===== config.mk =====
export PLATFORM = asap7
export DESIGN_NAME = snitch_dma_perf_monitor_flat
export DESIGN_NICKNAME = d
export VERILOG_FILES = /design/src/rtl/snitch_dma_perf_monitor_if.sv /design/src/rtl/snitch_dma_perf_monitor.sv /design/src/flat_wrapper.sv
export SDC_FILE = /design/constraint.sdc
export NUM_CORES = 1
export LEC_CHECK = 0
export ABC_AREA = 1
export BUFFER_PORTS_ARGS = -buffer_cell BUFx2_ASAP7_75t_R
export CAP_MARGIN = 20
export CORE_AREA = 3 3 13.8 14
export CORNER = BC
export CTS_BUF_LIST = BUFx16f_ASAP7_75t_R
export CTS_CLUSTER_DIAMETER = 20
export DETAILED_ROUTE_END_ITERATION = 16
export DIE_AREA = 0 0 16.8 17
export MAX_ROUTING_LAYER = M5
export PLACE_DENSITY = 0.85
export RECOVER_POWER = 50
export SKIP_CTS_REPAIR_TIMING = 1
export SLEW_MARGIN = 20
export SYNTH_ARGS = -nofsm -noshare
export SYNTH_HDL_FRONTEND = slang
export SYNTH_SLANG_ARGS = --single-unit

===== constraint.sdc =====
# times in ps, capacitances in fF
create_clock -name clk_i -period 730 [get_ports clk_i]
set_input_delay 36.5 -clock clk_i [delete_from_list [all_inputs] [get_ports clk_i]]
set_output_delay 36.5 -clock clk_i [all_outputs]
set_load 2 [all_outputs]

===== src/rtl/snitch_dma_perf_monitor_if.sv =====
// Snooped DMA AXI handshake bundle observed by the performance monitor.
// The bus driver uses the master modport; the monitor only listens through the slave modport.
interface snitch_dma_perf_monitor_if #(
    parameter int unsigned DataWidth = 512
);
    logic                   aw_valid;
    logic                   aw_ready;
    logic [7:0]             aw_len;
    logic [2:0]             aw_size;
    logic                   ar_valid;
    logic                   ar_ready;
    logic [7:0]             ar_len;
    logic [2:0]             ar_size;
    logic                   w_valid;
    logic                   w_ready;
    logic                   w_last;
    logic [DataWidth/8-1:0] w_strb;
    logic                   r_valid;
    logic                   r_ready;
    logic                   r_last;
    logic                   b_valid;
    logic                   b_ready;

    modport master (
        output aw_valid, aw_ready, aw_len, aw_size,
        output ar_valid, ar_ready, ar_len, ar_size,
        output w_valid, w_ready, w_last, w_strb,
        output r_valid, r_ready, r_last,
        output b_valid, b_ready
    );

    modport slave (
        input aw_valid, aw_ready, aw_len, aw_size,
        input ar_valid, ar_ready, ar_len, ar_size,
        input w_valid, w_ready, w_last, w_strb,
        input r_valid, r_ready, r_last,
        input b_valid, b_ready
    );
endinterface


===== src/rtl/snitch_dma_perf_monitor.sv =====
// DMA performance monitor: registers per-cycle AXI event pulses, burst attributes, bytes written,
// in-flight burst counters feeding a busy flag, and a sticky handshake-ordering error flag.
module snitch_dma_perf_monitor #(
    parameter int unsigned DataWidth      = 512,
    parameter int unsigned MaxOutstanding = 16,
    localparam int unsigned StrbWidth     = DataWidth / 8,
    localparam int unsigned BytesW        = $clog2(StrbWidth) + 1
) (
    input  logic                          clk_i,
    input  logic                          rst_i,
    snitch_dma_perf_monitor_if.slave      bus,
    input  logic                          backend_busy_i,
    output logic                          aw_stall_o,
    output logic                          ar_stall_o,
    output logic                          w_stall_o,
    output logic                          r_stall_o,
    output logic                          aw_done_o,
    output logic                          ar_done_o,
    output logic                          w_done_o,
    output logic                          r_done_o,
    output logic                          b_done_o,
    output logic                          dma_busy_o,
    output logic [7:0]                    aw_len_o,
    output logic [7:0]                    ar_len_o,
    output logic [2:0]                    aw_size_o,
    output logic [2:0]                    ar_size_o,
    output logic [BytesW-1:0]             num_bytes_written_o,
    output logic                          protocol_err_o
);

    localparam int unsigned CntW = $clog2(MaxOutstanding + 1);
    // One extra bit so w_os can hold a signed lead of W lasts over AWs.
    localparam int unsigned WOsW = CntW + 1;

    localparam logic [CntW-1:0]        CntMax = CntW'(MaxOutstanding);
    localparam logic signed [WOsW-1:0] WOsMax = WOsW'(MaxOutstanding);
    localparam logic signed [WOsW-1:0] WOsMin = -WOsMax;

    logic aw_hs, ar_hs, w_hs, r_hs, b_hs, r_last_hs, w_last_hs;

    assign aw_hs     = bus.aw_valid & bus.aw_ready;
    assign ar_hs     = bus.ar_valid & bus.ar_ready;
    assign w_hs      = bus.w_valid & bus.w_ready;
    assign r_hs      = bus.r_valid & bus.r_ready;
    assign b_hs      = bus.b_valid & bus.b_ready;
    assign r_last_hs = r_hs & bus.r_last;
    assign w_last_hs = w_hs & bus.w_last;

    logic [CntW-1:0]        wr_os_q, wr_os_d;
    logic [CntW-1:0]        rd_os_q, rd_os_d;
    logic signed [WOsW-1:0] w_os_q, w_os_d;
    logic                   err_q, err_d;
    logic [BytesW-1:0]      bytes_d;

    always_comb begin
        wr_os_d = wr_os_q;
        rd_os_d = rd_os_q;
        w_os_d  = w_os_q;
        err_d   = err_q;

        if (aw_hs && !b_hs) begin
            if (wr_os_q == CntMax) err_d = 1'b1;
            else                   wr_os_d = wr_os_q + 1'b1;
        end else if (b_hs && !aw_hs) begin
            if (wr_os_q == '0) err_d = 1'b1;
            else               wr_os_d = wr_os_q - 1'b1;
        end

        if (ar_hs && !r_last_hs) begin
            if (rd_os_q == CntMax) err_d = 1'b1;
            else                   rd_os_d = rd_os_q + 1'b1;
        end else if (r_last_hs && !ar_hs) begin
            if (rd_os_q == '0) err_d = 1'b1;
            else               rd_os_d = rd_os_q - 1'b1;
        end

        if (aw_hs && !w_last_hs) begin
            if (w_os_q == WOsMax) err_d = 1'b1;
            else                  w_os_d = w_os_q + WOsW'(1);
        end else if (w_last_hs && !aw_hs) begin
            if (w_os_q == WOsMin) err_d = 1'b1;
            else                  w_os_d = w_os_q - WOsW'(1);
        end
    end

    always_comb begin
        bytes_d = '0;
        if (w_hs) begin
            for (int i = 0; i < StrbWidth; i++) begin
                bytes_d = bytes_d + BytesW'(bus.w_strb[i]);
            end
        end
    end

    always_ff @(posedge clk_i) begin
        if (rst_i) begin
            wr_os_q             <= '0;
            rd_os_q             <= '0;
            w_os_q              <= '0;
            err_q               <= 1'b0;
            aw_stall_o          <= 1'b0;
            ar_stall_o          <= 1'b0;
            w_stall_o           <= 1'b0;
            r_stall_o           <= 1'b0;
            aw_done_o           <= 1'b0;
            ar_done_o           <= 1'b0;
            w_done_o            <= 1'b0;
            r_done_o            <= 1'b0;
            b_done_o            <= 1'b0;
            dma_busy_o          <= 1'b0;
            aw_len_o            <= '0;
            ar_len_o            <= '0;
            aw_size_o           <= '0;
            ar_size_o           <= '0;
            num_bytes_written_o <= '0;
        end else begin
            wr_os_q             <= wr_os_d;
            rd_os_q             <= rd_os_d;
            w_os_q              <= w_os_d;
            err_q               <= err_d;
            aw_stall_o          <= bus.aw_valid & ~bus.aw_ready;
            ar_stall_o          <= bus.ar_valid & ~bus.ar_ready;
            w_stall_o           <= bus.w_valid & ~bus.w_ready;
            r_stall_o           <= bus.r_valid & ~bus.r_ready;
            aw_done_o           <= aw_hs;
            ar_done_o           <= ar_hs;
            w_done_o            <= w_hs;
            r_done_o            <= r_hs;
            b_done_o            <= b_hs;
            // Busy looks at the post-update counters so a closing B/R drops it right away.
            dma_busy_o          <= (wr_os_d != '0) | (rd_os_d != '0) | backend_busy_i;
            aw_len_o            <= aw_hs ? bus.aw_len : 8'd0;
            aw_size_o           <= aw_hs ? bus.aw_size : 3'd0;
            ar_len_o            <= ar_hs ? bus.ar_len : 8'd0;
            ar_size_o           <= ar_hs ? bus.ar_size : 3'd0;
            num_bytes_written_o <= bytes_d;
        end
    end

    assign protocol_err_o = err_q;

endmodule


===== src/flat_wrapper.sv =====
// flat-port wrapper written by rule: the top's interface ports become plain ports
module snitch_dma_perf_monitor_flat 
#(
    parameter int unsigned DataWidth      = 512,
    parameter int unsigned MaxOutstanding = 16,
    localparam int unsigned StrbWidth     = DataWidth / 8,
    localparam int unsigned BytesW        = $clog2(StrbWidth) + 1
)
  (clk_i, rst_i, backend_busy_i, aw_stall_o, ar_stall_o, w_stall_o, r_stall_o, aw_done_o, ar_done_o, w_done_o, r_done_o, b_done_o, dma_busy_o, aw_len_o, ar_len_o, aw_size_o, ar_size_o, num_bytes_written_o, protocol_err_o, bus_aw_valid, bus_aw_ready, bus_aw_len, bus_aw_size, bus_ar_valid, bus_ar_ready, bus_ar_len, bus_ar_size, bus_w_valid, bus_w_ready, bus_w_last, bus_w_strb, bus_r_valid, bus_r_ready, bus_r_last, bus_b_valid, bus_b_ready);
  snitch_dma_perf_monitor_if #(.DataWidth(DataWidth)) bus_i ();
  input  logic clk_i;
  input  logic rst_i;
  input  logic backend_busy_i;
  output logic aw_stall_o;
  output logic ar_stall_o;
  output logic w_stall_o;
  output logic r_stall_o;
  output logic aw_done_o;
  output logic ar_done_o;
  output logic w_done_o;
  output logic r_done_o;
  output logic b_done_o;
  output logic dma_busy_o;
  output logic [7:0] aw_len_o;
  output logic [7:0] ar_len_o;
  output logic [2:0] aw_size_o;
  output logic [2:0] ar_size_o;
  output logic [BytesW-1:0] num_bytes_written_o;
  output logic protocol_err_o;
  input wire logic [$bits(bus_i.aw_valid)-1:0] bus_aw_valid;
  input wire logic [$bits(bus_i.aw_ready)-1:0] bus_aw_ready;
  input wire logic [$bits(bus_i.aw_len)-1:0] bus_aw_len;
  input wire logic [$bits(bus_i.aw_size)-1:0] bus_aw_size;
  input wire logic [$bits(bus_i.ar_valid)-1:0] bus_ar_valid;
  input wire logic [$bits(bus_i.ar_ready)-1:0] bus_ar_ready;
  input wire logic [$bits(bus_i.ar_len)-1:0] bus_ar_len;
  input wire logic [$bits(bus_i.ar_size)-1:0] bus_ar_size;
  input wire logic [$bits(bus_i.w_valid)-1:0] bus_w_valid;
  input wire logic [$bits(bus_i.w_ready)-1:0] bus_w_ready;
  input wire logic [$bits(bus_i.w_last)-1:0] bus_w_last;
  input wire logic [$bits(bus_i.w_strb)-1:0] bus_w_strb;
  input wire logic [$bits(bus_i.r_valid)-1:0] bus_r_valid;
  input wire logic [$bits(bus_i.r_ready)-1:0] bus_r_ready;
  input wire logic [$bits(bus_i.r_last)-1:0] bus_r_last;
  input wire logic [$bits(bus_i.b_valid)-1:0] bus_b_valid;
  input wire logic [$bits(bus_i.b_ready)-1:0] bus_b_ready;
  assign bus_i.aw_valid = bus_aw_valid;
  assign bus_i.aw_ready = bus_aw_ready;
  assign bus_i.aw_len = bus_aw_len;
  assign bus_i.aw_size = bus_aw_size;
  assign bus_i.ar_valid = bus_ar_valid;
  assign bus_i.ar_ready = bus_ar_ready;
  assign bus_i.ar_len = bus_ar_len;
  assign bus_i.ar_size = bus_ar_size;
  assign bus_i.w_valid = bus_w_valid;
  assign bus_i.w_ready = bus_w_ready;
  assign bus_i.w_last = bus_w_last;
  assign bus_i.w_strb = bus_w_strb;
  assign bus_i.r_valid = bus_r_valid;
  assign bus_i.r_ready = bus_r_ready;
  assign bus_i.r_last = bus_r_last;
  assign bus_i.b_valid = bus_b_valid;
  assign bus_i.b_ready = bus_b_ready;
  snitch_dma_perf_monitor #(.DataWidth(DataWidth), .MaxOutstanding(MaxOutstanding)) u_core (.clk_i(clk_i), .rst_i(rst_i), .bus(bus_i), .backend_busy_i(backend_busy_i), .aw_stall_o(aw_stall_o), .ar_stall_o(ar_stall_o), .w_stall_o(w_stall_o), .r_stall_o(r_stall_o), .aw_done_o(aw_done_o), .ar_done_o(ar_done_o), .w_done_o(w_done_o), .r_done_o(r_done_o), .b_done_o(b_done_o), .dma_busy_o(dma_busy_o), .aw_len_o(aw_len_o), .ar_len_o(ar_len_o), .aw_size_o(aw_size_o), .ar_size_o(ar_size_o), .num_bytes_written_o(num_bytes_written_o), .protocol_err_o(protocol_err_o));
endmodule

===== asap7_excerpts/config.mk =====
# Some lines of asap7/config.mk
# A value set with ?= is a default, which the design's own settings replace.
export DONT_USE_CELLS          = *x1p*_ASAP7* *xp*_ASAP7*
export DONT_USE_CELLS          += SDF* ICG*
export IO_PLACER_H             ?= M4
export IO_PLACER_V             ?= M5
export MIN_ROUTING_LAYER       ?= M2
export MIN_CLK_ROUTING_LAYER   ?= M4
export MAX_ROUTING_LAYER       ?= M7

===== asap7_excerpts/tech.lef =====
# Some lines of asap7/lef/asap7_tech_1x_201209.lef
LAYER M1
  TYPE ROUTING ;
  DIRECTION VERTICAL ;
  PITCH 0.036 ;
  WIDTH 0.018 ;
END M1
LAYER M2
  TYPE ROUTING ;
  DIRECTION HORIZONTAL ;
  WIDTH 0.018 ;
  PITCH 0.045 0.036 ;
END M2
LAYER M3
  TYPE ROUTING ;
  DIRECTION VERTICAL ;
  PITCH 0.036 ;
  WIDTH 0.018 ;
END M3
LAYER M4
  TYPE ROUTING ;
  DIRECTION HORIZONTAL ;
  PITCH 0.048 ;
  WIDTH 0.024 ;
END M4
LAYER M5
  TYPE ROUTING ;
  DIRECTION VERTICAL ;
  PITCH 0.048 ;
  WIDTH 0.024 ;
END M5
LAYER M6
  TYPE ROUTING ;
  DIRECTION HORIZONTAL ;
  PITCH 0.064 ;
  WIDTH 0.032 ;
END M6
LAYER M7
  TYPE ROUTING ;
  DIRECTION VERTICAL ;
  PITCH 0.064 ;
  WIDTH 0.032 ;
  TYPE ROUTING ;
  DIRECTION VERTICAL ;
END M7
# Some lines of asap7/lef/asap7sc7p5t_28_R_1x_220121a.lef
SITE asap7sc7p5t
  CLASS CORE ;
  SIZE 0.054 BY 0.270 ;
END asap7sc7p5t

===== asap7_excerpts/setRC.tcl =====
# Some lines of asap7/setRC.tcl
# Resistance in kohm and capacitance in fF, per um of wire. Final timing uses extracted values instead.
set_layer_rc -layer M2 -resistance 4.62311E-02 -capacitance 1.84542E-01
set_layer_rc -layer M3 -resistance 3.63251E-02 -capacitance 1.53955E-01
set_layer_rc -layer M4 -resistance 2.03083E-02 -capacitance 1.89434E-01
set_layer_rc -layer M5 -resistance 1.93005E-02 -capacitance 1.71593E-01
set_layer_rc -layer M6 -resistance 1.18619E-02 -capacitance 1.76146E-01
set_layer_rc -layer M7 -resistance 1.25311E-02 -capacitance 1.47030E-01
set_wire_rc -signal -resistance 3.23151E-02 -capacitance 1.73323E-01
set_wire_rc -clock -resistance 5.13971E-02 -capacitance 1.44549E-01

===== asap7_excerpts/cells.lib =====
/* An excerpt, not the whole library; the values are those that the flow read. Cells: for some kinds
   of gate, the type with the most total area after synthesis of run 1. It also covers part of the
   worst setup path after synthesis of run 1. Delay tables are given for some arcs of that path. Of
   an arc's conditions, only those that set its delay on the path are kept. Units and nominal
   conditions, the same in each file, are given once. Everything else is left out. */
/* asap7/lib/NLDM/asap7sc7p5t_AO_RVT_FF_nldm_211120.lib.gz */
library (asap7sc7p5t_AO_RVT_FF_nldm_211120) {
  delay_model : table_lookup;
  capacitive_load_unit (1,ff);
  leakage_power_unit : "1pW";
  time_unit : "1ps";
  voltage_unit : "1V";
  nom_temperature : 0;
  nom_voltage : 0.77;
  operating_conditions (PVT_0P77V_0C) {
    process : 1;
    temperature : 0;
    voltage : 0.77;
  }
  lu_table_template (delay_template_7x7_x1) {
    variable_1 : input_net_transition;
    variable_2 : total_output_net_capacitance;
  }
  cell (AOI21x1_ASAP7_75t_R) {
    area : 0.11664;
    pin (Y) {
      direction : output;
      function : "(!A1 * !B) + (!A2 * !B)";
      timing () {
        related_pin : "A2";
        timing_sense : negative_unate;
        timing_type : combinational;
        cell_fall (delay_template_7x7_x1) {
          index_1 ("5, 10, 20, 40, 80, 160, 320");
          index_2 ("0.36, 0.72, 1.44, 2.88, 5.76, 11.52, 23.04");
          values ( \
            "5.28739, 6.04325, 7.53782, 10.4532, 16.2292, 27.7124, 50.6482", \
            "6.09042, 6.92913, 8.51255, 11.4528, 17.2284, 28.7081, 51.6415", \
            "7.27869, 8.257, 10.0469, 13.3079, 19.2672, 30.7599, 53.7138", \
            "8.80713, 10.0276, 12.2812, 16.0728, 22.8223, 34.6304, 57.8211", \
            "10.6259, 12.1806, 15.0858, 19.9442, 28.0086, 41.7777, 65.9898", \
            "12.4408, 14.5163, 18.3379, 24.6605, 35.0639, 52.0002, 79.5006", \
            "13.6855, 16.3585, 21.3921, 29.8121, 43.5337, 65.3478, 99.3846" \
          );
        }
      }
    }
    pin (A1) {
      direction : input;
      capacitance : 1.23979;
      rise_capacitance : 1.22328;
      fall_capacitance : 1.23979;
    }
    pin (A2) {
      direction : input;
      capacitance : 1.08977;
      rise_capacitance : 1.08884;
      fall_capacitance : 1.08977;
    }
    pin (B) {
      direction : input;
      capacitance : 1.24162;
      rise_capacitance : 1.24162;
      fall_capacitance : 1.23913;
    }
  }
}
/* asap7/lib/NLDM/asap7sc7p5t_INVBUF_RVT_FF_nldm_220122.lib.gz */
library (asap7sc7p5t_INVBUF_RVT_FF_nldm_211120) {
  cell (INVx1_ASAP7_75t_R) {
    area : 0.04374;
    leakage_power () {
      value : 32.6162;
    }
    pin (Y) {
      direction : output;
      function : "!A";
    }
    pin (A) {
      direction : input;
      capacitance : 0.683716;
      rise_capacitance : 0.683678;
      fall_capacitance : 0.683716;
    }
  }
}
/* asap7/lib/NLDM/asap7sc7p5t_SIMPLE_RVT_FF_nldm_211120.lib.gz */
library (asap7sc7p5t_SIMPLE_RVT_FF_nldm_250407) {
  lu_table_template (delay_template_7x7) {
    variable_1 : input_net_transition;
    variable_2 : total_output_net_capacitance;
  }
  cell (FAx1_ASAP7_75t_R) {
    area : 0.20412;
    cell_leakage_power : 145.43;
    leakage_power () {
      value : 145.43;
    }
    pin (CON) {
      direction : output;
      function : "(!A * !B) + (!A * !CI) + (!B * !CI)";
    }
    pin (SN) {
      direction : output;
      function : "(A * B * !CI) + (A * !B * CI) + (!A * B * CI) + (!A * !B * !CI)";
      timing () {
        related_pin : "CI";
        timing_sense : positive_unate;
        timing_type : combinational;
        when : "(!A * B)";
        cell_fall (delay_template_7x7) {
          index_1 ("5, 10, 20, 40, 80, 160, 320");
          index_2 ("0.72, 1.44, 2.88, 5.76, 11.52, 23.04, 46.08");
          values ( \
            "26.2513, 35.3848, 53.402, 89.0951, 160.297, 302.656, 587.313", \
            "27.638, 36.8233, 54.9027, 90.6886, 161.961, 304.28, 588.675", \
            "30.5261, 39.8049, 57.9584, 93.8075, 165.103, 307.413, 591.867", \
            "35.7476, 45.6047, 64.1416, 100.149, 171.524, 313.858, 598.42", \
            "43.4081, 54.8763, 75.4232, 112.767, 184.471, 326.955, 611.678", \
            "54.2142, 67.8727, 92.079, 134.595, 209.984, 353.174, 637.708", \
            "69.7499, 86.1384, 115.123, 165.58, 252.409, 404.132, 690.442" \
          );
        }
      }
    }
    pin (A) {
      direction : input;
      capacitance : 2.04328;
      rise_capacitance : 2.04328;
      fall_capacitance : 2.0414;
    }
    pin (B) {
      direction : input;
      capacitance : 2.24198;
      rise_capacitance : 2.23871;
      fall_capacitance : 2.24198;
    }
    pin (CI) {
      direction : input;
      capacitance : 1.65129;
      rise_capacitance : 1.64904;
      fall_capacitance : 1.65129;
    }
  }
  cell (NOR2x1_ASAP7_75t_R) {
    area : 0.08748;
    cell_leakage_power : 45.8729;
    leakage_power () {
      value : 45.8729;
    }
    pin (Y) {
      direction : output;
      function : "(!A * !B)";
      timing () {
        related_pin : "B";
        timing_sense : negative_unate;
        timing_type : combinational;
        cell_fall (delay_template_7x7) {
          index_1 ("5, 10, 20, 40, 80, 160, 320");
          index_2 ("0.72, 1.44, 2.88, 5.76, 11.52, 23.04, 46.08");
          values ( \
            "5.76459, 7.58798, 11.061, 17.8188, 31.1867, 57.8425, 111.108", \
            "7.09374, 9.07232, 12.5792, 19.3799, 32.7821, 59.4597, 112.744", \
            "8.81029, 11.4265, 15.6103, 22.5113, 35.9617, 62.696, 115.993", \
            "11.1162, 14.5169, 20.0074, 28.5541, 42.3803, 69.1332, 122.453", \
            "14.1667, 18.6409, 25.8586, 37.1815, 54.4579, 82.1005, 135.469", \
            "18.2503, 24.149, 33.5791, 48.4299, 71.3225, 106.142, 161.47", \
            "23.5388, 31.4111, 43.8414, 63.4648, 93.5587, 139.744, 209.659" \
          );
        }
      }
    }
    pin (A) {
      direction : input;
      capacitance : 1.08944;
      rise_capacitance : 1.05275;
      fall_capacitance : 1.08944;
    }
    pin (B) {
      direction : input;
      capacitance : 1.10419;
      rise_capacitance : 1.10419;
      fall_capacitance : 1.10223;
    }
  }
  cell (XOR2x2_ASAP7_75t_R) {
    area : 0.16038;
    cell_leakage_power : 157.72;
    leakage_power () {
      value : 157.72;
    }
    pin (Y) {
      direction : output;
      function : "(A * !B) + (!A * B)";
    }
    pin (A) {
      direction : input;
      capacitance : 0.995826;
      rise_capacitance : 0.918719;
      fall_capacitance : 0.995826;
    }
    pin (B) {
      direction : input;
      capacitance : 1.08174;
      rise_capacitance : 1.08174;
      fall_capacitance : 1.0752;
    }
  }
}
/* asap7/lib/NLDM/asap7sc7p5t_SEQ_RVT_FF_nldm_220123.lib */
library (asap7sc7p5t_SEQ_RVT_FF_nldm_220123) {
  cell (DFFHQNx1_ASAP7_75t_R) {
    area : 0.2916;
    leakage_power () {
      value : 150.698;
    }
    pin (QN) {
      direction : output;
      function : "IQN";
    }
    pin (CLK) {
      direction : input;
      capacitance : 0.52201;
      rise_capacitance : 0.517449;
      fall_capacitance : 0.52201;
    }
    pin (D) {
      direction : input;
      capacitance : 0.62135;
      rise_capacitance : 0.62135;
      fall_capacitance : 0.619256;
    }
    ff (IQN,IQNN) {
      clocked_on : "CLK";
      next_state : "!D";
    }
  }
}

# The excerpt's cells in the synthesized netlist of run 1
synth_cell_usage:
  columns: ["cell", "count", "area_um2"]
  rows:
  - ["DFFHQNx1", 56, 16.330]
  - ["FAx1", 55, 11.227]
  - ["INVx1", 172, 7.523]
  - ["NOR2x1", 33, 2.887]
  - ["XOR2x2", 16, 2.566]
  - ["AOI21x1", 20, 2.333]
  - ["other types (27)", 176, 18.210]
  - ["all cells", 528, 61.076]

# Cell delays on the worst setup path before layout of run 1
# OpenSTA, ideal clock, no wires.
synth_path_start:
  kind: "in2reg"
  input_arrival_ps: 36.5
synth_arcs:
  columns: ["cell", "arc", "edge_in_out", "input_slew_ps", "output_load_fF", "arc_delay_ps"]
  rows:
  - ["XNOR2x2", "B->Y", "rise->fall", 0.0, 1.65, 23.7]
  - ["FAx1", "CI->CON", "fall->rise", 9.1, 1.08, 16.6]
  - ["FAx1", "CON->SN", "rise->fall", 28.5, 0.68, 12.0]
  - ["INVx1", "A->Y", "fall->rise", 19.7, 1.65, 12.1]
  - ["FAx1", "CI->CON", "rise->fall", 14.9, 2.24, 20.3]
  - ["FAx1", "CON->SN", "fall->rise", 31.5, 0.68, 14.8]
  - ["INVx1", "A->Y", "rise->fall", 24.9, 2.24, 13.4]
  - ["FAx1", "B->CON", "fall->rise", 16.6, 2.24, 26.4]
  - ["FAx1", "CON->SN", "rise->fall", 45.2, 0.68, 14.1]
  - ["INVx1", "A->Y", "fall->rise", 25.5, 1.65, 13.3]
  - ["FAx1", "CI->CON", "rise->fall", 16.3, 2.24, 20.7]
  - ["FAx1", "CON->SN", "fall->rise", 31.5, 0.68, 14.8]
  - ["(+7 left out)", null, null, null, null, null]
  - ["FAx1", "CI->CON", "fall->rise", 14.0, 2.24, 24.3]
  - ["FAx1", "CON->SN", "rise->fall", 41.1, 1.65, 18.9]
  - ["FAx1", "CI->SN", "fall->fall", 31.5, 1.65, 45.8]
  - ["FAx1", "CI->CON", "fall->rise", 35.8, 2.93, 34.8]
  - ["FAx1", "CI->CON", "rise->fall", 51.9, 2.13, 29.0]
  - ["NOR2x1", "A->Y", "fall->rise", 38.4, 1.79, 15.7]
  - ["NOR2x1", "B->Y", "rise->fall", 18.4, 0.68, 8.4]
  - ["INVx1", "A->Y", "fall->rise", 11.9, 1.09, 8.2]
  - ["AOI21x1", "A2->Y", "rise->fall", 10.0, 1.73, 9.1]
  - ["INVx1", "A->Y", "fall->rise", 13.3, 1.38, 9.5]
  - ["OAI21x1", "B->Y", "rise->fall", 11.8, 1.24, 9.3]
  - ["AOI21x1", "A1->Y", "fall->rise", 12.3, 0.62, 8.1]
synth_capture:
  arrival_ps: 576.0
  required_ps: 715.5
  slack_ps: 139.5

==> results of run 1 <==
registers in the layout, indices dropped and copies added (netlist names), 3 cells and up:
register,cells
u_core.ar_len_o,8
u_core.ar_size_o,3
u_core.aw_len_o,8
u_core.aw_size_o,3
u_core.num_bytes_written_o,7
u_core.rd_os_q,5
u_core.w_os_q,6
u_core.wr_os_q,5
cell usage after synthesis (3+ instances only):
master and instances:
AND2x2 25, AND3x1 27, AO21x1 8, AOI21x1 20, BUFx2 8, BUFx3 3, DFFHQNx1 56, FAx1 55
INVx1 172, INVx2 5, NAND2x1 28, NAND2x2 9, NAND3x1 6, NOR2x1 33, NOR3x1 9, OA21x2 8
OAI21x1 18, OR3x1 4, XOR2x2 16
critical path, stage by stage:
cell and delay (ps):
BUFx2 12, XNOR2x2 26, FAx1 31, INVx1 13
FAx1 38, INVx1 15, FAx1 44, INVx1 14
FAx1 37, INVx1 14, FAx1 42, INVx1 14
FAx1 38, INVx1 12, FAx1 44, FAx1 49
FAx1 38, FAx1 30, NOR2x1 16, NOR2x1 9
INVx1 8, AOI21x1 9, INVx1 10, OAI21x1 9
AOI21x1 9
through the flow:
stage	instances	setup slack, ps	cell area (µm²)	utilization	hold slack (ps)
2_1_floorplan	528	139	61.1	-	35.1
3_3_place_gp	734	108	72.6	0.641	35.8
3_5_place_dp	734	93.3	72.6	0.641	36.3
4_1_cts	742	127	74.7	0.660	13.6
5_1_grt	742	94.5	74.6	0.660	12.6
6_report	742	132	74.6	0.660	14.5
path summary, 6_finish.rpt:
check / from / end / slack [ps] / depth (start not counted)
max: bus_w_strb[1] / u_core.num_bytes_written_o[4] / 132 / 25
min: bus_ar_len[3] / u_core.ar_len_o[3] / 14 / 2
max reg2reg: u_core.w_os_q[1] / u_core.w_os_q[5] / 511 / 10
min reg2reg: u_core.w_os_q[1] / u_core.w_os_q[1] / 36 / 1
kinds of logic after synthesis:
family | synth area share
and+or+nand+nor | 0.249
DFF | 0.267
AOI/OAI and AO/OA | 0.101
xor gates and xnor gates | 0.0501
buffers and inverters | 0.149
adders and majority gates | 0.184
cell usage in the layout, fill, tap and decap left out:
master      n
FAx1       55
INVx3       2
NAND2x2     9
NAND3x1     6
AND2x2     25
AND3x1     27
OA21x2      8
AOI21x1    20
AO21x1      8
NAND3x2     1
OR3x1       4
OR2x2       1
XOR2x2     16
AND2x4      1
XOR2x1      1
AO21x2      2
NAND2x1    28
AND5x1      1
XNOR2x2     2
BUFx16f     6
OR5x1       2
NOR2x2      2
NOR3x1      9
OAI21x1    18
INVx2       5
BUFx2     140
OR4x1       1
INVx6       2
INVx1     173
DFFHQNx1   56
NOR2x1     33
final cells by class:
| cell class | count | share of cell area |
|---|---|---|
| multi-input cells | 280 | 0.478 |
| flip-flops and latches | 56 | 0.219 |
| repair buffers | 140 | 0.137 |
| inverters | 180 | 0.108 |
| well taps | 78 | 0.0305 |
| clock buffers | 6 | 0.0258 |
| clock inverters | 2 | 0.00254 |
routing by layer:
layer | global-route usage | wire length (µm)
M7 | - | 0
M6 | - | 0
M3 | 0.122 | 646
M4 | 0.0366 | 196
M2 | 0.110 | 449
M5 | 0.0242 | 89
==> metrics.txt, run 1 <==
status=complete, no violations; Req. time, crit path=751 ps; CTS Sinks=56; Nets=819; Setup Crit Path Kind=input port to flip-flop; crit end category=flip-flop; CTS Buf Count=5; crit path DAT=approximately 620 ps; sequential fraction of the synthesis area=0.267; Syn Inst Count=~530; Yosys cell types=33; max_slew headroom=0.639; CTS max path bufs=2; Critical Path Start Type=input port; Crit Path Max Fanout=3; dpl hpwl=around 1300 µm; synthesized net count=slightly below 700; top cells by area, synth=DFFHQNx1, FAx1, INVx1; Clock Latency Late Sink=around 34 ps; clock slew at reported path FFs=approximately 10 ps; cell taking the most area after synthesis=DFFHQNx1; DRC errors left=0; via-per-instance ratio=around 5.5; # fillers=533; H-tree depth=2; Routed Antenna Nets=0; Final Hold Fails=0; Chip Height=17 µm; Async SR Flop Fraction=0; n_diodes=0; I/O pin count=between 100 and 150; Vias=approximately 4100; prevailing post-synth register cell=DFFHQNx1; CTS tree=built; drt first pass iters=4; Die Wd=16.8 µm; min Tclk post-route=598 ps; Worst Hold Class=input port to flip-flop; port buffer count=140; yosys warns=1; max cap viols=0; total gr overflow=0; initial drt markers=74; area of the multi-input gates=between 30 and 40 µm²; Synth top area share=0.267; Area Growth Syn to Fin=22.2%; core area=approximately 110 µm²; Initial Util=0.540; f_max=1670 MHz; final setup vio count=0; FF+latch area=around 16 µm²; share of cells above drive strength 1=0.334; first-pass GRT wire length=around 2200 µm; die footprint=approximately 290 µm²; Yosys reg bits=56; syn avg cell area=around 0.12 µm²; Worst Skew=around 2.7 ps; fin. max-slew vios=0; FP Rows=39; largest net degree at the start of global routing=24; drt wl/cell=around 1.9 µm; clock root cell=BUFx16f; final wirelength=between 1000 and 1500 µm; Syn Std Cell Area=between 60 and 70 µm²; GRT Overall Usage=0.0778; Final Cycle Share=0.820; Worst-Margin Slew=116 ps; Final GP Congestion=about 0.6; number of global-route vias before repair=4331; Setup TNS=0 ps; RSZ-0062 raised after global routing=no
Power of run 1 is left out: the tool's default activity adds up to more than one toggle a clock period on the data nets, which glitch-free logic cannot reach.
==> run 2, diff against run 1 <==
Settings changed: ABC_AREA 1 to 0, CORE_AREA 3 3 13.8 14 to 3 3 13.7 13.9, DIE_AREA 0 0 16.8 17 to 0 0 16.7 16.9, PLACE_DENSITY 0.85 to 0.84.
Clock period 730 ps to 590 ps, I/O delays scaled along.
==> metrics.txt, run 2 <==
Util after Layout=0.656; final wirelength=roughly 1400 µm; port buffer count=140; Async SR Flop Fraction=0; CTS Sinks=56; Post-synth top cells=INVx1, DFFHQNx1, FAx1; Largest regs=u_core.ar_len_o: 8 flops, u_core.aw_len_o: 8 flops, u_core.num_bytes_written_o: 7 flops; Die Wd=16.7 µm; prevailing post-synth register cell=DFFHQNx1; initial drt markers=224; clock root cell=BUFx16f; top cells by area, synth=DFFHQNx1, FAx1, INVx1; number of global-route vias before repair=4284; drt wl/cell=1.86 µm; Crit Path Max Fanout=2; Synth top area share=0.275; Vias=4210; GRT Overall Usage=0.0753; crit end category=flip-flop; Worst-Margin Slew=approximately 150 ps; Nets=roughly 810; status=finished, violations left; first-pass GRT wire length=between 2000 and 2500 µm; core area=112 µm²; most common cell after layout, fill and taps aside=INVx1; CTS Buf Count=5; dpl hpwl=~1200 µm; via-per-instance ratio=approximately 5.8; H-tree depth=2; fin. max-slew vios=0; RSZ-0062 raised after global routing=yes; Placement Cell Area=just over 70 µm²; largest net degree at the start of global routing=32; Syn Std Cell Area=59.3 µm²; DRC errors left=0; drt first pass iters=4; final setup vio count=4; failing checks=negative setup slack; Final Cycle Share=1.04; Syn Inst Count=approximately 510; max cap viols=0; Area Growth Syn to Fin=24.0%; cell taking the most area after synthesis=DFFHQNx1; Req. time, crit path=613 ps; Yosys reg bits=56; Worst Skew=2.40 ps; Yosys cell types=40; pre-CTS setup slack=-66.6 ps; synthesized net count=roughly 660; clock slew at reported path FFs=between 10 and 15 ps; sequential fraction of the synthesis area=0.275; Clock Latency Late Sink=~32 ps; most frequent cells in the layout=INVx1, BUFx2, DFFHQNx1, FAx1, AND2x2; Final GP Congestion=around 0.61; Routed Antenna Nets=0; yosys warns=1; min Tclk post-route=roughly 610 ps; n_diodes=0; WL M2=465 µm; Initial Util=0.529; Worst Hold Class=input port to flip-flop; max_slew headroom=0.521; Final Hold Fails=0; CTS tree=built; most common cell in the netlist=INVx1; M3 wire length=roughly 590 µm; syn avg cell area=between 0.1 and 0.15 µm²; I/O pin count=141; FF+latch area=~16 µm²; crit path DAT=~640 ps; Setup Crit Path Kind=input port to flip-flop; Chip Height=between 15 and 20 µm; CTS max path bufs=2; design area=~73 µm²; share of cells above drive strength 1=0.386; top sig layer=M5; total gr overflow=0; FP Rows=39; die footprint=between 200 and 300 µm²; WL M4=203 µm; f_max=1630 MHz; Critical Path Start Type=input port; Final WS setup=-23.7 ps; area of the multi-input gates=34.2 µm²; # fillers=roughly 520
[run 2: cells by family (layout without fill, tap and decap cells)]
family / Yosys count / in the layout / synth area share
buf+inv: 184 / 329 / 0.147
simple gates: 134 / 134 / 0.213
fa+ha+maj: 59 / 59 / 0.198
flops: 56 / 56 / 0.275
compound gates: 52 / 52 / 0.109
xor+xnor: 21 / 21 / 0.0571
[run 2: routing by layer]
metal | global-route usage | vias up
M3 | 0.110 | 260
M4 | 0.0397 | 62
M5 | 0.0242 | 0
M6 | - | 0
M7 | - | -
M1 | - | 1686
M2 | 0.111 | 2202
[run 2: final timing paths]
path                                         from  slack [ps]                            end  cells after the start
worst max-delay path                bus_w_strb[0]         -24  u_core.num_bytes_written_o[4]                     23
worst min-delay path                bus_aw_len[7]           5             u_core.aw_len_o[7]                      2
worst max register to register  u_core.rd_os_q[0]         374              u_core.dma_busy_o                      6
worst min register to register   u_core.w_os_q[5]          53               u_core.w_os_q[5]                      2
[run 2: cell type report]
cell class | instances | area share
multi-input combinational | 266 | 0.465
sequential | 56 | 0.222
timing repair buffer | 147 | 0.149
inverter | 174 | 0.104
tap | 78 | 0.0309
clock buffer | 5 | 0.0218
clock inverter | 3 | 0.00714
[run 2: critical path, stage by stage]
cell     delay [ps]
BUFx6f            9
XNOR2x2          26
FAx1             27
INVx1            13
FAx1             41
INVx1            14
FAx1             38
INVx1            14
FAx1             40
INVx1            14
FAx1             37
INVx1            13
FAx1             40
INVx1            14
FAx1             49
FAx1             54
FAx1             36
FAx1             25
MAJx2            26
MAJx2            20
XNOR2x2          21
XNOR2x2          20
AND2x2           14
[run 2: per-stage QoR]
step / hold WS [ps] / TNS (ps) / instances
floorplan: 26.5 / -25.1 / 506
global placement: 41.6 / -171 / 721
detailed placement: 41.8 / -248 / 721
CTS: 4.60 / -66.4 / 729
global route: 3.86 / -189 / 729
finish: 5.20 / -57.6 / 729
Power of run 2 is left out for the same reason.
==> run 3, diff against run 2 <==
Settings changed: CORE_AREA 3 3 13.7 13.9 to 3 3 13.3 13.5, DIE_AREA 0 0 16.7 16.9 to 0 0 16.3 16.5, PLACE_DENSITY 0.84 to 0.9.
Clock period 590 ps to 770 ps, I/O delays scaled along.
==> metrics.txt, run 3 (synthesis gave the netlist of run 2 again) <==
status=complete, no violations; Setup Crit Path Kind=input port to flip-flop; CTS Buf Count=5; most common cell after layout, fill and taps aside=INVx1; share of cells above drive strength 1=0.379; Final WS setup=135 ps; worst-path cell chain=BUFx2, XNOR2x2, FAx1, INVx1, FAx1, INVx1, FAx1, INVx1, FAx1, INVx1, FAx1, INVx1, FAx1, INVx1, FAx1, FAx1, FAx1, FAx1, MAJx2, MAJx2, XNOR2x2, XNOR2x2, AND2x2; Worst Hold Class=input port to flip-flop; FP Rows=38; Chip Height=between 15 and 20 µm; DRC errors left=0; Largest stage delay, worst path=a little under 50 ps; most frequent cell on the critical path=FAx1; CTS tree=built; drt first pass iters=4; max_slew headroom=0.526; CTS Sinks=56; Worst-Margin Slew=152 ps; fin. max-slew vios=0; die footprint=approximately 270 µm²; max cap viols=0; Largest regs=u_core.ar_len_o: 8 flops, u_core.aw_len_o: 8 flops, u_core.num_bytes_written_o: 7 flops; min Tclk post-route=between 600 and 700 ps; Reg2Reg Setup Slack=approximately 550 ps; H-tree depth=2; Setup TNS=0 ps; first-pass GRT wire length=2180 µm; RSZ-0062 raised after global routing=no; dpl hpwl=around 1300 µm; port buffer count=140; I/O pin count=roughly 140; Final Cycle Share=0.825; Initial Util=0.563; crit path DAT=~660 ps; core area=105 µm²; clock slew at reported path FFs=approximately 12 ps; Routed Antenna Nets=0; Vias=about 4300; largest net degree at the start of global routing=32; Nets=between 700 and 800; Req. time, crit path=~800 ps; Final GP Congestion=~0.59; CTS max path bufs=2; pre-CTS setup slack=~90 ps; final setup vio count=0; Worst Skew=about 3.0 ps; Hold Slack=14.2 ps; via-per-instance ratio=5.94; n_diodes=0; GRT Overall Usage=0.0821; Clock Latency Late Sink=~34 ps; final wirelength=1400 µm; most frequent cells in the layout=INVx1, BUFx2, DFFHQNx1, FAx1, AND2x2; # fillers=509; Area Growth Syn to Fin=22.9%; Die Wd=16.3 µm; drt wl/cell=1.94 µm; Final Hold Fails=0; number of global-route vias before repair=~4300; clock root cell=BUFx16f; f_max=about 1600 MHz; Critical Path Start Type=input port; critical path's slowest cell=FAx1; total gr overflow=0; initial drt markers=roughly 130; crit end category=flip-flop; Crit Path Max Fanout=3
[run 3: cell types whose count changed in the layout (fill, tap and decap cells not counted)]
cell / change
BUFx3: -7
BUFx2: +2
BUFx6f: -2
INVx5: -2
BUFx16f: +1
INVx2: +1
[run 3: path summary, 6_finish.rpt]
path	endpoint	from	cells past startpoint
setup / recovery	u_core.num_bytes_written_o[4]	bus_w_strb[1]	23
hold / removal	u_core.aw_size_o[1]	bus_aw_size[1]	2
setup reg to reg	u_core.dma_busy_o	u_core.rd_os_q[0]	6
hold reg to reg	u_core.w_os_q[5]	u_core.w_os_q[5]	2
[run 3: layout make-up]
type,count,area (µm²),area share
timing repair buffer,140,10.2,0.140
tap,76,2.22,0.0304
inverter,174,7.63,0.105
multi-input combinational,266,34.2,0.469
sequential,56,16.3,0.224
clock buffer,6,1.92,0.0264
clock inverter,2,0.379,0.00520
[run 3: metrics by stage]
stage / cells / utilization / cell area, µm²
detailed placement: 712 / 0.671 / 70.6
floorplan: 506 / - / 59.3
global route: 720 / 0.692 / 72.9
global placement: 712 / 0.671 / 70.6
CTS: 720 / 0.693 / 72.9
finish: 720 / 0.692 / 72.9
[run 3: worst max-delay path, delay by kind of cell]
kind / cells / cell delay (ps)
xor gates and xnor gates: 3 / 68
adders and majority gates: 12 / 438
buffers and inverters: 7 / 96
and+or+nand+nor: 1 / 14
[run 3: metal layers]
layer / share of wire / track usage / up-vias / wire, µm
M1: - / - / 1669 / -
M7: 0 / - / - / 0
M3: 0.43 / 0.120 / 280 / 600
M5: 0.090 / 0.0321 / 0 / 126
M4: 0.16 / 0.0382 / 67 / 221
M2: 0.32 / 0.120 / 2261 / 451
M6: 0 / - / 0 / 0
Power of run 3 is left out for the same reason.
